===== src/rtl/sync_ctrl.sv =====
// Receiver synchronisation loop controller: PSS search, SSS confirmation, windowed
// PSS tracking with loss-of-sync detection, and the accumulated CFO increment for the DDS.
module sync_ctrl #(
  parameter int CFO_DW      = 20,
  parameter int DDS_DW      = 20,
  parameter int SSB_PERIOD  = 38400,
  parameter int PSS_WINDOW  = 16,
  parameter int SSS_TIMEOUT = 4096,
  parameter int MAX_MISSES  = 3
) (
  input  logic                     clk_i,
  input  logic                     reset_i,
  input  logic                     sample_valid_i,
  input  logic                     N_id_2_valid_i,
  input  logic [1:0]               N_id_2_i,
  input  logic                     CFO_valid_i,
  input  logic signed [CFO_DW-1:0] CFO_DDS_inc_i,
  input  logic                     N_id_valid_i,
  output logic [1:0]               PSS_detector_mode_o,
  output logic [1:0]               requested_N_id_2_o,
  output logic signed [DDS_DW-1:0] CFO_DDS_inc_o,
  output logic                     CFO_DDS_inc_valid_o,
  output logic                     locked_o,
  output logic                     lost_sync_o,
  output logic [1:0]               state_o
);

  localparam int CNT_W  = $clog2(SSB_PERIOD + PSS_WINDOW + 1);
  localparam int MISS_W = $clog2(MAX_MISSES + 1);
  localparam int SUM_W  = ((CFO_DW > DDS_DW) ? CFO_DW : DDS_DW) + 1;

  localparam logic [CNT_W-1:0] WIN_LO  = CNT_W'(SSB_PERIOD - PSS_WINDOW);
  localparam logic [CNT_W-1:0] WIN_HI  = CNT_W'(SSB_PERIOD + PSS_WINDOW);
  localparam logic [CNT_W-1:0] REALIGN = CNT_W'(PSS_WINDOW);
  localparam logic [CNT_W-1:0] TIMEOUT = CNT_W'(SSS_TIMEOUT);

  localparam logic signed [SUM_W-1:0] SAT_MAX = SUM_W'((64'sd1 <<< (DDS_DW - 1)) - 64'sd1);
  localparam logic signed [SUM_W-1:0] SAT_MIN = -SAT_MAX;

  typedef enum logic [1:0] {
    ST_SEARCH   = 2'd0,
    ST_WAIT_SSS = 2'd1,
    ST_TRACK    = 2'd2
  } state_t;

  typedef enum logic [1:0] {
    MODE_SEARCH = 2'd0,
    MODE_OFF    = 2'd1,
    MODE_TRACK  = 2'd2
  } mode_t;

  state_t              r_state;
  logic [CNT_W-1:0]    r_cnt;
  logic [MISS_W-1:0]   r_miss;

  logic [CNT_W-1:0]        w_cnt_inc;
  logic                    w_in_win;
  logic                    w_inc_in_win;
  logic                    w_win_close;
  logic                    w_pss_hit;
  logic                    w_last_miss;
  logic                    w_lose;
  logic signed [SUM_W-1:0] w_cfo_diff;
  logic signed [DDS_DW-1:0] w_cfo_sat;

  assign state_o      = r_state;
  assign w_cnt_inc    = r_cnt + CNT_W'(sample_valid_i);
  assign w_in_win     = (r_cnt >= WIN_LO) && (r_cnt <= WIN_HI);
  assign w_inc_in_win = (w_cnt_inc >= WIN_LO) && (w_cnt_inc <= WIN_HI);
  assign w_win_close  = (r_cnt == WIN_HI);
  assign w_pss_hit    = N_id_2_valid_i && w_in_win;
  assign w_last_miss  = (r_miss == MISS_W'(MAX_MISSES - 1));

  // Loss of sync: SSS never confirmed in time, or the final tracking window closed empty.
  assign w_lose = ((r_state == ST_WAIT_SSS) && !N_id_valid_i && (r_cnt == TIMEOUT)) ||
                  ((r_state == ST_TRACK) && w_win_close && !w_pss_hit && w_last_miss);

  // The detector reports the offset relative to the current correction, so it is subtracted.
  assign w_cfo_diff = SUM_W'(CFO_DDS_inc_o) - SUM_W'(CFO_DDS_inc_i);

  always_comb begin
    w_cfo_sat = w_cfo_diff[DDS_DW-1:0];
    if (w_cfo_diff > SAT_MAX)      w_cfo_sat = SAT_MAX[DDS_DW-1:0];
    else if (w_cfo_diff < SAT_MIN) w_cfo_sat = SAT_MIN[DDS_DW-1:0];
  end

  // NOTE: state and outputs are flops, so every assignment here is non-blocking; the pulse
  // outputs get a default of 0 at the top so they can only last one cycle.
  always_ff @(posedge clk_i or posedge reset_i) begin
    if (reset_i) begin
      r_state             <= ST_SEARCH;
      r_cnt               <= '0;
      r_miss              <= '0;
      PSS_detector_mode_o <= MODE_SEARCH;
      requested_N_id_2_o  <= 2'd0;
      CFO_DDS_inc_o       <= '0;
      CFO_DDS_inc_valid_o <= 1'b0;
      locked_o            <= 1'b0;
      lost_sync_o         <= 1'b0;
    end else begin
      lost_sync_o         <= 1'b0;
      CFO_DDS_inc_valid_o <= 1'b0;
      r_cnt               <= w_cnt_inc;

      if (w_lose) begin
        CFO_DDS_inc_o       <= '0;
        CFO_DDS_inc_valid_o <= 1'b1;
      end else if (CFO_valid_i) begin
        CFO_DDS_inc_o       <= w_cfo_sat;
        CFO_DDS_inc_valid_o <= 1'b1;
      end

      case (r_state)
        ST_SEARCH: begin
          PSS_detector_mode_o <= MODE_SEARCH;
          if (N_id_2_valid_i) begin
            requested_N_id_2_o  <= N_id_2_i;
            r_cnt               <= '0;
            r_state             <= ST_WAIT_SSS;
            PSS_detector_mode_o <= MODE_OFF;
          end
        end

        ST_WAIT_SSS: begin
          if (N_id_valid_i) begin
            r_state             <= ST_TRACK;
            locked_o            <= 1'b1;
            r_miss              <= '0;
            PSS_detector_mode_o <= w_inc_in_win ? MODE_TRACK : MODE_OFF;
          end else if (r_cnt == TIMEOUT) begin
            r_state             <= ST_SEARCH;
            lost_sync_o         <= 1'b1;
            PSS_detector_mode_o <= MODE_SEARCH;
          end
        end

        ST_TRACK: begin
          if (w_pss_hit) begin
            r_cnt               <= '0;
            r_miss              <= '0;
            PSS_detector_mode_o <= MODE_OFF;
          end else if (w_win_close) begin
            // Restart at the window half-width so the next window stays on the nominal grid.
            r_cnt <= REALIGN;
            if (w_last_miss) begin
              r_state             <= ST_SEARCH;
              r_miss              <= '0;
              locked_o            <= 1'b0;
              lost_sync_o         <= 1'b1;
              PSS_detector_mode_o <= MODE_SEARCH;
            end else begin
              r_miss              <= r_miss + MISS_W'(1);
              PSS_detector_mode_o <= MODE_OFF;
            end
          end else begin
            PSS_detector_mode_o <= w_inc_in_win ? MODE_TRACK : MODE_OFF;
          end
        end

        default: begin
          r_state             <= ST_SEARCH;
          locked_o            <= 1'b0;
          PSS_detector_mode_o <= MODE_SEARCH;
        end
      endcase
    end
  end

endmodule


===== config.mk =====
export PLATFORM = ihp-sg13g2
export DESIGN_NAME = sync_ctrl
export DESIGN_NICKNAME = d
export VERILOG_FILES = /design/src/rtl/sync_ctrl.sv
export SDC_FILE = /design/constraint.sdc
export NUM_CORES = 1
export LEC_CHECK = 0
export CAP_MARGIN = 20
export CORE_ASPECT_RATIO = 0.7
export CORE_MARGIN = 20
export CORE_UTILIZATION = 30
export CTS_CLUSTER_SIZE = 8
export DETAILED_ROUTE_END_ITERATION = 12
export DONT_BUFFER_PORTS = 1
export HOLD_SLACK_MARGIN = 0.02
export MAX_ROUTING_LAYER = Metal4
export PLACE_DENSITY = 0.45
export RECOVER_POWER = 100
export SKIP_CTS_REPAIR_TIMING = 1
export SYNTH_ARGS = -nofsm -noshare
export SYNTH_HDL_FRONTEND = slang
export SYNTH_SLANG_ARGS = --single-unit

===== constraint.sdc =====
create_clock -name clk_i -period 2.4 [get_ports clk_i]
set_clock_uncertainty 0.05 [all_clocks]
set_input_delay 0.12 -clock clk_i [delete_from_list [all_inputs] [get_ports clk_i]]
set_output_delay 0.12 -clock clk_i [all_outputs]
set_load 0.02 [all_outputs]

==> results.cfg, run 1 <==
[status]
status = finished clean

[grt]
grt_usage_pct = 8.56
antenna_found_initial = 0
grt_pass1_vias = 4359
grt_pass1_wl_mm = 28.9
grt_max_degree = 20
gr-total-overflow = 0

[synth]
ys_top_cells_by_area = dfrbpq_1, o21ai_1, nor2_1
yosysTopAreaCellShare_pct = 29.6
synth-simple-area-share_pct = 33.2
synth_fp_nets = 621
synthCells = 593
synth_xor_area_share_pct = 8.21
synth_mux_area_share_pct = 1.87
yosysUniqueCellTypes = 38
synth_top_cell_by_area = dfrbpq_1
synth_seq_cells = 47
synth_warnings = 1
syn_area_sq_um = 7780
synthFlopType = dfrbpq_1
synth_compound_area_share_pct = 19.0
yosysSeqAreaShare_pct = 29.6
synth_comb_area_leader = simple AND/OR/NAND/NOR gates
syn_area_per_cell_sq_um = 13.1

[placement]
dpl_worst_slack_ns = 0.0901
hpwlAfterDp_mm = 15.5
gp_congestion = 0.617
port_buffers = 0

[worst_setup_path]
cp-end-kind = register
r2r_start = CFO_DDS_inc_o[3]
critPathMaxFanout = 7
r2r_slack_ns = 0.13
critPathKind = reg2reg
rr_worst_depth = 12
crit_required_ns = 2.38
timing.rr.end = CFO_DDS_inc_o[12]
cp_data_arrival_time_ns = 2.25
startpoint_type = register

[cells_and_area]
final.fill_count = 1685
drive_gt1_share_pct = 5.28
antenna_cells = 0
syn2layout_area_growth_pct = 3.50
final_nets = 654
fin_util_pct = 32.6

[power]
clockPowerShare_pct = 11.9
swShare_pct = 40.3
p_sw_w = 0.00168
power-per-cell-area_nw_per_um2 = 517
p_leak_nw = 1060
pwr-share-comb_pct = 49.6
ir_drop_mv = 9.10
p_seq_share_pct = 38.5
intPower_w = 0.00248

[sta]
fin_ws_ns = 0.125
fmax_mhz = 440
drv_fanout = 0
post-route-min-period_ns = 2.27
grt_setup_unrepaired = false
setup-violations-final = 0
hold_ws_ns = 0.0276
finalHoldViolCount = 0
slew_headroom_pct = 85.4
slew_viol_final = 0
fin_crit_sh_pct = 94.8
fin_tns_setup_ns = 0
worstMarginPinSlew_ns = 0.365

[clock_network]
clock_latency_ns = 0.18
htree_levels = 3
cts.path.max_buffers = 2
cts-root-buf = buf_8
cts_buffers = 9
cts.sinks = 47
cts_tree = built
path_clk_slew_ns = 0.03

[drt]
drtAntennaViolNets = 0
drtIter0Drc = 131
detail_route.vias_per_cell = 6.67
routed_wl_mm = 19.1
vias = 4168
drc = 0
dr.pass1.iters = 4
wl_metal4_um = 184
wl_per_cell_um = 30.6
wl_metal2_mm = 8.13
dr_wl_metal3_mm = 10.8

[die]
dieArea_sq_um = 40600
well_tap_count = 0
coreArea_sq_um = 24700
die_h_um = 175
die_w_um = 233
fp-row-count = 34
start_util_pct = 31.5
ios = 57

[worst_hold_path]
hold_path_depth = 2
holdPathEnd = CFO_DDS_inc_o[18]
min_path_type = in2reg
hp-start = CFO_valid_i

[flow_run]
maxCapViolCount = 0
-- final cells by class --
cell class / instances / area (sq um) / area share, %
clock buffer: 9 / 212 / 2.64
inverter: 35 / 192 / 2.39
clock inverter: 1 / 5.44 / 0.0676
timing repair buffer: 57 / 475 / 5.90
multi-input combinational: 476 / 4860 / 60.4
sequential: 47 / 2300 / 28.6
-- sequential cells by signal, indices dropped and copies added, names as in the netlist --
| name | cells |
|---|---|
| lost_sync_o | 1 |
| PSS_detector_mode_o | 2 |
| r_cnt | 16 |
| CFO_DDS_inc_o | 20 |
| CFO_DDS_inc_valid_o | 1 |
| r_miss | 2 |
| state_o | 2 |
| requested_N_id_2_o | 2 |
| locked_o | 1 |
-- cells in the mapped netlist, types with 2 or more instances --
| cell | instances |
|---|---|
| nor2_1 | 58 |
| o21ai_1 | 52 |
| dfrbpq_1 | 47 |
| nand2_1 | 46 |
| a21oi_1 | 43 |
| inv_1 | 34 |
| nor3_1 | 31 |
| nor2b_1 | 30 |
| nand2b_1 | 29 |
| xnor2_1 | 29 |
| a221oi_1 | 24 |
| nand3_1 | 20 |
| xor2_1 | 15 |
| buf_1 | 14 |
| a21o_1 | 12 |
| and2_1 | 11 |
| buf_4 | 10 |
| nand4_1 | 9 |
| nor4_1 | 9 |
| a22oi_1 | 8 |
| mux2_1 | 8 |
| and4_1 | 6 |
| buf_2 | 6 |
| or2_1 | 6 |
| or3_1 | 5 |
| and3_1 | 4 |
| buf_8 | 4 |
| nand3b_1 | 4 |
| nor4_2 | 4 |
| nor2b_2 | 3 |
| or4_1 | 3 |
| a21oi_2 | 2 |
| nor2_2 | 2 |
-- power by group through the flow --
| stage | Combinational [W] | Clock (W) | Sequential (W) |
|---|---|---|---|
| final | 0.00207 | 0.000494 | 0.00160 |
| after global routing | 0.00227 | 0.000534 | 0.00163 |
| after CTS | 0.00201 | 0.000511 | 0.00160 |
| after detailed placement | 0.00199 | 0 | 0.00161 |
| after global placement | 0.00200 | 0 | 0.00161 |
| after floorplan | 0.00163 | 0 | 0.00157 |
-- worst max-delay path by stage --
| stage | depth (start not counted) | startpoint | end |
|---|---|---|---|
| final | 12 | CFO_DDS_inc_o[3] | CFO_DDS_inc_o[12] |
| after global routing | 12 | CFO_DDS_inc_o[12] | CFO_DDS_inc_o[12] |
| after CTS | 11 | CFO_DDS_inc_o[2] | CFO_DDS_inc_o[14] |
| after detailed placement | 11 | CFO_DDS_inc_o[2] | CFO_DDS_inc_o[14] |
| after global placement | 11 | CFO_DDS_inc_o[2] | CFO_DDS_inc_o[14] |
| after floorplan | 13 | CFO_DDS_inc_o[3] | CFO_DDS_inc_o[12] |
-- through the flow --
stage               std cells  instance area, sq um  power (W)
global placement          604                  7700    0.00361
global route              625                  8050    0.00443
finish                    625                  8050    0.00417
detailed placement        604                  7700    0.00361
floorplan                 593                  7780    0.00320
CTS                       614                  7910    0.00412
-- routing by layer --
| metal | GRT usage [%] | up-vias | share of wire (%) |
|---|---|---|---|
| Metal5 | - | - | 0 |
| Metal4 | 0 | 0 | 0.96 |
| Metal3 | 12.7 | 50 | 56 |
| Metal2 | 11.9 | 1955 | 43 |
| Metal1 | - | 2163 | - |
-- cells in the final DEF, fill, tap and decap left out, types with 3 or more instances in the layout --
| master | instances |
|---|---|
| or3_1 | 5 |
| nand2_1 | 44 |
| nor3_1 | 30 |
| dlygate4sd3_1 | 4 |
| xor2_1 | 15 |
| mux2_1 | 8 |
| nor2b_1 | 29 |
| nor4_2 | 4 |
| nand2b_1 | 29 |
| nor2b_2 | 4 |
| o21ai_1 | 52 |
| nor2_1 | 58 |
| a21o_1 | 12 |
| buf_1 | 48 |
| a221oi_1 | 24 |
| nor4_1 | 9 |
| buf_8 | 9 |
| and2_1 | 11 |
| dfrbpq_1 | 46 |
| or4_1 | 3 |
| or2_1 | 6 |
| xnor2_1 | 29 |
| inv_1 | 35 |
| nand2_2 | 3 |
| and4_1 | 6 |
| a22oi_1 | 8 |
| buf_4 | 3 |
| and3_1 | 5 |
| nand4_1 | 9 |
| nand3_1 | 20 |
| a21oi_1 | 43 |
| nand3b_1 | 4 |
-- critical path, stage by stage, from the launching register on --
cell and delay, ns:
dfrbpq_1 0.20, buf_1 0.22, nand2_1 0.09, o21ai_1 0.26, o21ai_1 0.13, a21oi_2 0.16, mux2_1 0.19, a221oi_1 0.23
nor4_2 0.13, nand4_1 0.08, buf_4 0.11, nand2_2 0.09, a221oi_1 0.18
-- cells by family (layout without fill, tap and decap cells) --
group	count (synthesis)	count (layout)
simple gates	283	283
mux	8	8
compound gates	141	141
xor+xnor	44	44
buf+inv	70	102
flops	47	47
(Power assumes the default switching activity.)
==> run 2, diff against run 1 <==
Settings changed: CORE_UTILIZATION 30 to 45, PLACE_DENSITY 0.45 to 0.61, SLEW_MARGIN set to 20.
==> run 2 against run 1 <==
Effect of this change: cell count down 0.32%; global-route usage up 2.5 points; critical endpoint is now CFO_DDS_inc_o[0]; core utilization up 16 points; non-clock buffer count down 2; count of clock-buffer cells in the layout unchanged; flip-flop and latch count unchanged; critical path type unchanged; largest cell class unchanged; sequential power about the same; worst hold slack worse by 0.0028 ns.
==> results.cfg, run 2 (synthesis results as in run 1) <==
[sta]
slew_viol_final = 0
fin_crit_sh_pct = 92.6
fin_tns_setup_ns = 0
drv_fanout = 0
grt_setup_unrepaired = false
slew_headroom_pct = 85.6
finalHoldViolCount = 0
hold_ws_ns = 0.0248
fmax_mhz = 450
setup-violations-final = 0
post-route-min-period_ns = 2.22
worstMarginPinSlew_ns = 0.362

[worst_hold_path]
hp-start = CFO_valid_i
holdPathEnd = CFO_DDS_inc_o[18]
min_path_type = in2reg
hold_path_depth = 2

[placement]
gp_congestion = 0.615
port_buffers = 0
hpwlAfterDp_mm = 14.2

[drt]
routed_wl_mm = 17.5
drtIter0Drc = 226
drtAntennaViolNets = 0
vias = 4239
dr.pass1.iters = 4
detail_route.vias_per_cell = 6.80
wl_per_cell_um = 28.1
drc = 0

[worst_setup_path]
cp_data_arrival_time_ns = 2.22
r2r_start = CFO_DDS_inc_o[15]
cp-end-kind = register
startpoint_type = register
slowest_stage = dfrbpq_1
r2r_slack_ns = 0.18
timing.rr.end = CFO_DDS_inc_o[0]
crit_start = CFO_DDS_inc_o[15]
crit_required_ns = 2.40
crit_chain = xnor2_1 -> nand2_1 -> nor2_1 -> nor4_2 -> buf_1 -> nor2_1 -> nor4_1 -> nand4_1 -> nor4_2 -> nand4_1 -> buf_1 -> nand3_1 -> nor2b_1
critPathMaxFanout = 5
critPathKind = reg2reg
critical_path.max_stage_delay_ns = 0.29
rr_worst_depth = 13

[clock_network]
cts_tree = built
cts.path.max_buffers = 2
cts.sinks = 47
htree_levels = 3
cts_buffers = 9
path_clk_slew_ns = 0.03
clock_latency_ns = 0.18
cts-root-buf = buf_8

[die]
well_tap_count = 0
die_w_um = 197
start_util_pct = 46.8
fp-row-count = 28
coreArea_sq_um = 16600
dieArea_sq_um = 29600
die_h_um = 150
ios = 57

[flow_run]
maxCapViolCount = 0

[cells_and_area]
top_regs = CFO_DDS_inc_o: 20 flops, r_cnt: 16 flops
max_flop_register = CFO_DDS_inc_o
final.fill_count = 1037
final_nets = 652
largest_reg_flops = 20
drive_gt1_share_pct = 4.65
syn2layout_area_growth_pct = 2.77
final_cell_mix = nor2_1, o21ai_1, buf_1, dfrbpq_1, nand2_1
antenna_cells = 0
final_common_cell = nor2_1

[grt]
grt_pass1_vias = 4236
grt_max_degree = 20
grt_usage_pct = 11.0
grt_pass1_wl_mm = 26.7
gr-total-overflow = 0
antenna_found_initial = 0

[power]
ir_drop_mv = 7.73
p_leak_nw = 566
power-per-cell-area_nw_per_um2 = 515

[status]
status = finished clean
run 2: layer usage:
layer / vias to the layer above / wire length (um) / track usage, %
Metal1: 2158 / - / -
Metal2: 1992 / 7510 / 16.1
Metal3: 89 / 9630 / 15.5
Metal4: 0 / 358 / 0
Metal5: - / 0 / -
run 2: layout make-up:
class                      instances  area [sq um]  area share, %
multi-input combinational        476          4860           60.8
sequential                        47          2300           28.8
timing repair buffer              55           425           5.31
clock inverter                     1          5.44         0.0681
clock buffer                       9           212           2.65
inverter                          35           192           2.40
run 2: worst max path at each step:
stage,endpoint,cells past startpoint
floorplan,CFO_DDS_inc_o[12],13
global placement,CFO_DDS_inc_o[0],13
detailed placement,CFO_DDS_inc_o[12],11
CTS,CFO_DDS_inc_o[12],11
global route,CFO_DDS_inc_o[0],13
finish,CFO_DDS_inc_o[0],13
run 2: per-stage QoR:
step                      instances  utilization, %  total power (W)  cell area, sq um  setup slack [ns]
after global placement          598            46.0          0.00352              7640            0.0952
after floorplan                 593               -          0.00320              7780             0.362
after detailed placement        598            46.0          0.00355              7640            0.0940
after CTS                       608            47.3          0.00404              7850            0.0767
final                           623            48.1          0.00412              8000             0.178
after global routing            623            48.1          0.00438              8000           0.00258
run 2: worst max-delay path, delay by kind of cell (launching register included):
family                 cells  cell delay (ns)
AND/OR/NAND/NOR           10             1.30
buffers and inverters      2             0.31
XOR/XNOR                   1             0.16
flip-flops                 1             0.29
run 2: power by group:
group	switching, W	total [W]	internal, W
logic	0.00123	0.00206	0.000834
clock network	0.000197	0.000474	0.000277
registers	0.000218	0.00159	0.00137
==> run 3, diff against run 2 <==
Settings changed: ABC_AREA set to 1, PLACE_DENSITY 0.61 to 0.62.
==> run 3 against run 2 <==
Effect of this change: the run now ends with negative setup slack unresolved; combinational power fell by 28%; cell count shrank 9.5%; area after synthesis decreased by 21%; sequential power barely moved; power shrank 13%; non-clock buffer count rose by 7; critical endpoint is now CFO_DDS_inc_o[15]; highest routed layer unchanged.
==> results.cfg, run 3 <==
[synth]
syn_area_sq_um = 6160
synth_seq_cells = 47
yosysUniqueCellTypes = 29
synthCells = 501
syn_area_per_cell_sq_um = 12.3
synth_common_cells = inv_1, nand2_1, nor2_1, dfrbpq_1, nand3_1
yosysTopAreaCellShare_pct = 37.4
synth_fp_nets = 529
yosysSeqAreaShare_pct = 37.4
synthFlopType = dfrbpq_1
yosysMostFrequentCell = inv_1
synth_warnings = 1
synth_top_cell_by_area = dfrbpq_1
ys_top_cells_by_area = dfrbpq_1, nand2_1, nor2_1

[sta]
post-route-min-period_ns = 2.42
fin_crit_sh_pct = 101
fin_tns_setup_ns = -0.0189
grt_setup_unrepaired = true
fmax_mhz = 414
drv_fanout = 0
setup-violations-final = 2
slew_viol_final = 0
finalHoldViolCount = 0
fin_ws_ns = -0.0181
worstMarginPinSlew_ns = 0.362
slew_headroom_pct = 85.5

[power]
clockPowerShare_pct = 13.2
p_sw_w = 0.00128
power-per-cell-area_nw_per_um2 = 519
ir_drop_mv = 6.57
power.total_w = 0.00357
pwr-share-comb_pct = 41.7
p_leak_nw = 423
swShare_pct = 35.8
p_seq_share_pct = 45.1
intPower_w = 0.00229

[cells_and_area]
antenna_cells = 0
drive_gt1_share_pct = 11.7
final_cell_mix = inv_1, nor2_1, nand2_1, buf_1, dfrbpq_1
layoutNonFillerInstCount = 564
max_flop_register = CFO_DDS_inc_o
final.fill_count = 792
final_nets = 593
final_common_cell = inv_1
ff_latch_area_sq_um = 2310
largest_reg_flops = 20
top_regs = CFO_DDS_inc_o: 20 flops, r_cnt: 16 flops
multiInputGateArea_sq_um = 3370
syn2layout_area_growth_pct = 11.7

[worst_setup_path]
critPathMaxFanout = 8
cp_data_arrival_time_ns = 2.41
critPathKind = reg2reg
crit_required_ns = 2.39
r2r_start = CFO_DDS_inc_o[2]
crit_start = CFO_DDS_inc_o[2]
startpoint_type = register
cp-end-kind = register

[grt]
grt_pass1_wl_mm = 19.1
grt_usage_pct = 9.15
grt_max_degree = 9
antenna_found_initial = 0
grt_pass1_vias = 3204
gr-total-overflow = 0

[die]
start_util_pct = 46.7
die_h_um = 138
fp-row-count = 25
die_w_um = 180
coreArea_sq_um = 13200
dieArea_sq_um = 24800
well_tap_count = 0
ios = 57

[drt]
drtIter0Drc = 157
detail_route.vias_per_cell = 5.69
routed_wl_mm = 12.4
dr.pass1.iters = 4
drtAntennaViolNets = 0
vias = 3207
wl_metal2_mm = 5.89
dr_wl_metal3_mm = 6.43
drc = 0
wl_per_cell_um = 22.0
wl_metal4_um = 116

[worst_hold_path]
hp-start = N_id_valid_i
min_path_type = in2reg

[placement]
dpl_worst_slack_ns = -0.120
gp_congestion = 0.627
port_buffers = 0
hpwlAfterDp_mm = 10.1
dp_cells = 521

[flow_run]
maxCapViolCount = 0

[clock_network]
htree_levels = 3
cts.path.max_buffers = 2
cts_buffers = 9
cts-root-buf = buf_8
clock_latency_ns = 0.17
cts.sinks = 47
cts_tree = built
path_clk_slew_ns = 0.03

[status]
violations = negative setup slack
status = finished with violations
## run 3: power by group through the flow
stage	clock network [W]	registers (W)	logic, W
after global routing	0.000510	0.00164	0.00167
after global placement	0	0.00162	0.00130
after CTS	0.000486	0.00162	0.00134
after detailed placement	0	0.00163	0.00133
final	0.000471	0.00161	0.00149
after floorplan	0	0.00161	0.00102
## run 3: path summary, 6_finish.rpt
check | endpoint | slack, ns | cells past startpoint
setup / recovery | CFO_DDS_inc_o[15] | -0.02 | 22
hold / removal | locked_o | 0.04 | 2
setup reg to reg | CFO_DDS_inc_o[15] | -0.02 | 22
hold reg to reg | r_miss[1] | 0.25 | 2
max in group asynchronous | lost_sync_o | 1.51 | 4
min in group asynchronous | CFO_DDS_inc_o[16] | 0.23 | 2
## run 3: worst max-delay path: stages (launching register included)
cell and delay, ns:
dfrbpq_2 0.19, xnor2_1 0.13, nor2b_2 0.15, nor2b_2 0.05, nand2_2 0.04, nand3_1 0.12, nand2_2 0.07, nand3_1 0.09
nand2_2 0.05, nand3_1 0.10, nand2_2 0.06, nand2_2 0.05, nand2_2 0.05, nand3_1 0.11, nand2_2 0.05, nand4_1 0.15
o21ai_1 0.21, nand4_1 0.15, buf_2 0.12, nor2_2 0.05, nor2_2 0.08, buf_8 0.12, a21oi_2 0.07
## run 3: through the flow
stage / area, sq um / hold slack (ns) / util, %
2_1_floorplan: 6160 / 0.199 / -
3_5_place_dp: 6270 / 0.200 / 47.5
3_3_place_gp: 6270 / 0.201 / 47.5
4_1_cts: 6490 / 0.0119 / 49.1
6_report: 6880 / 0.0417 / 52.1
5_1_grt: 6880 / 0.0415 / 52.1
## run 3: layout make-up
| type | instances | share of cell area, % |
|---|---|---|
| repair buffers | 62 | 7.67 |
| flip-flops and latches | 47 | 33.5 |
| multi-input cells | 360 | 48.9 |
| inverters | 85 | 6.72 |
| clock inverters | 1 | 0.0791 |
| clock buffers | 9 | 3.08 |
## run 3: logic make-up (layout without fill, tap and decap cells)
logic type                after synthesis  in the layout  share of synthesized area (%)
and+or+nand+nor                       274            274                           36.8
DFF                                    47             47                           37.4
AOI/OAI and AO/OA                      57             57                           9.48
muxes                                   2              2                          0.589
xor gates and xnor gates               27             27                           6.36
buffers and inverters                  94            157                           9.34
## run 3: layer usage
metal	share of wire (%)	global-route usage (%)
Metal5	0	-
Metal3	52	12.7
Metal4	0.93	0
Metal2	47	13.8
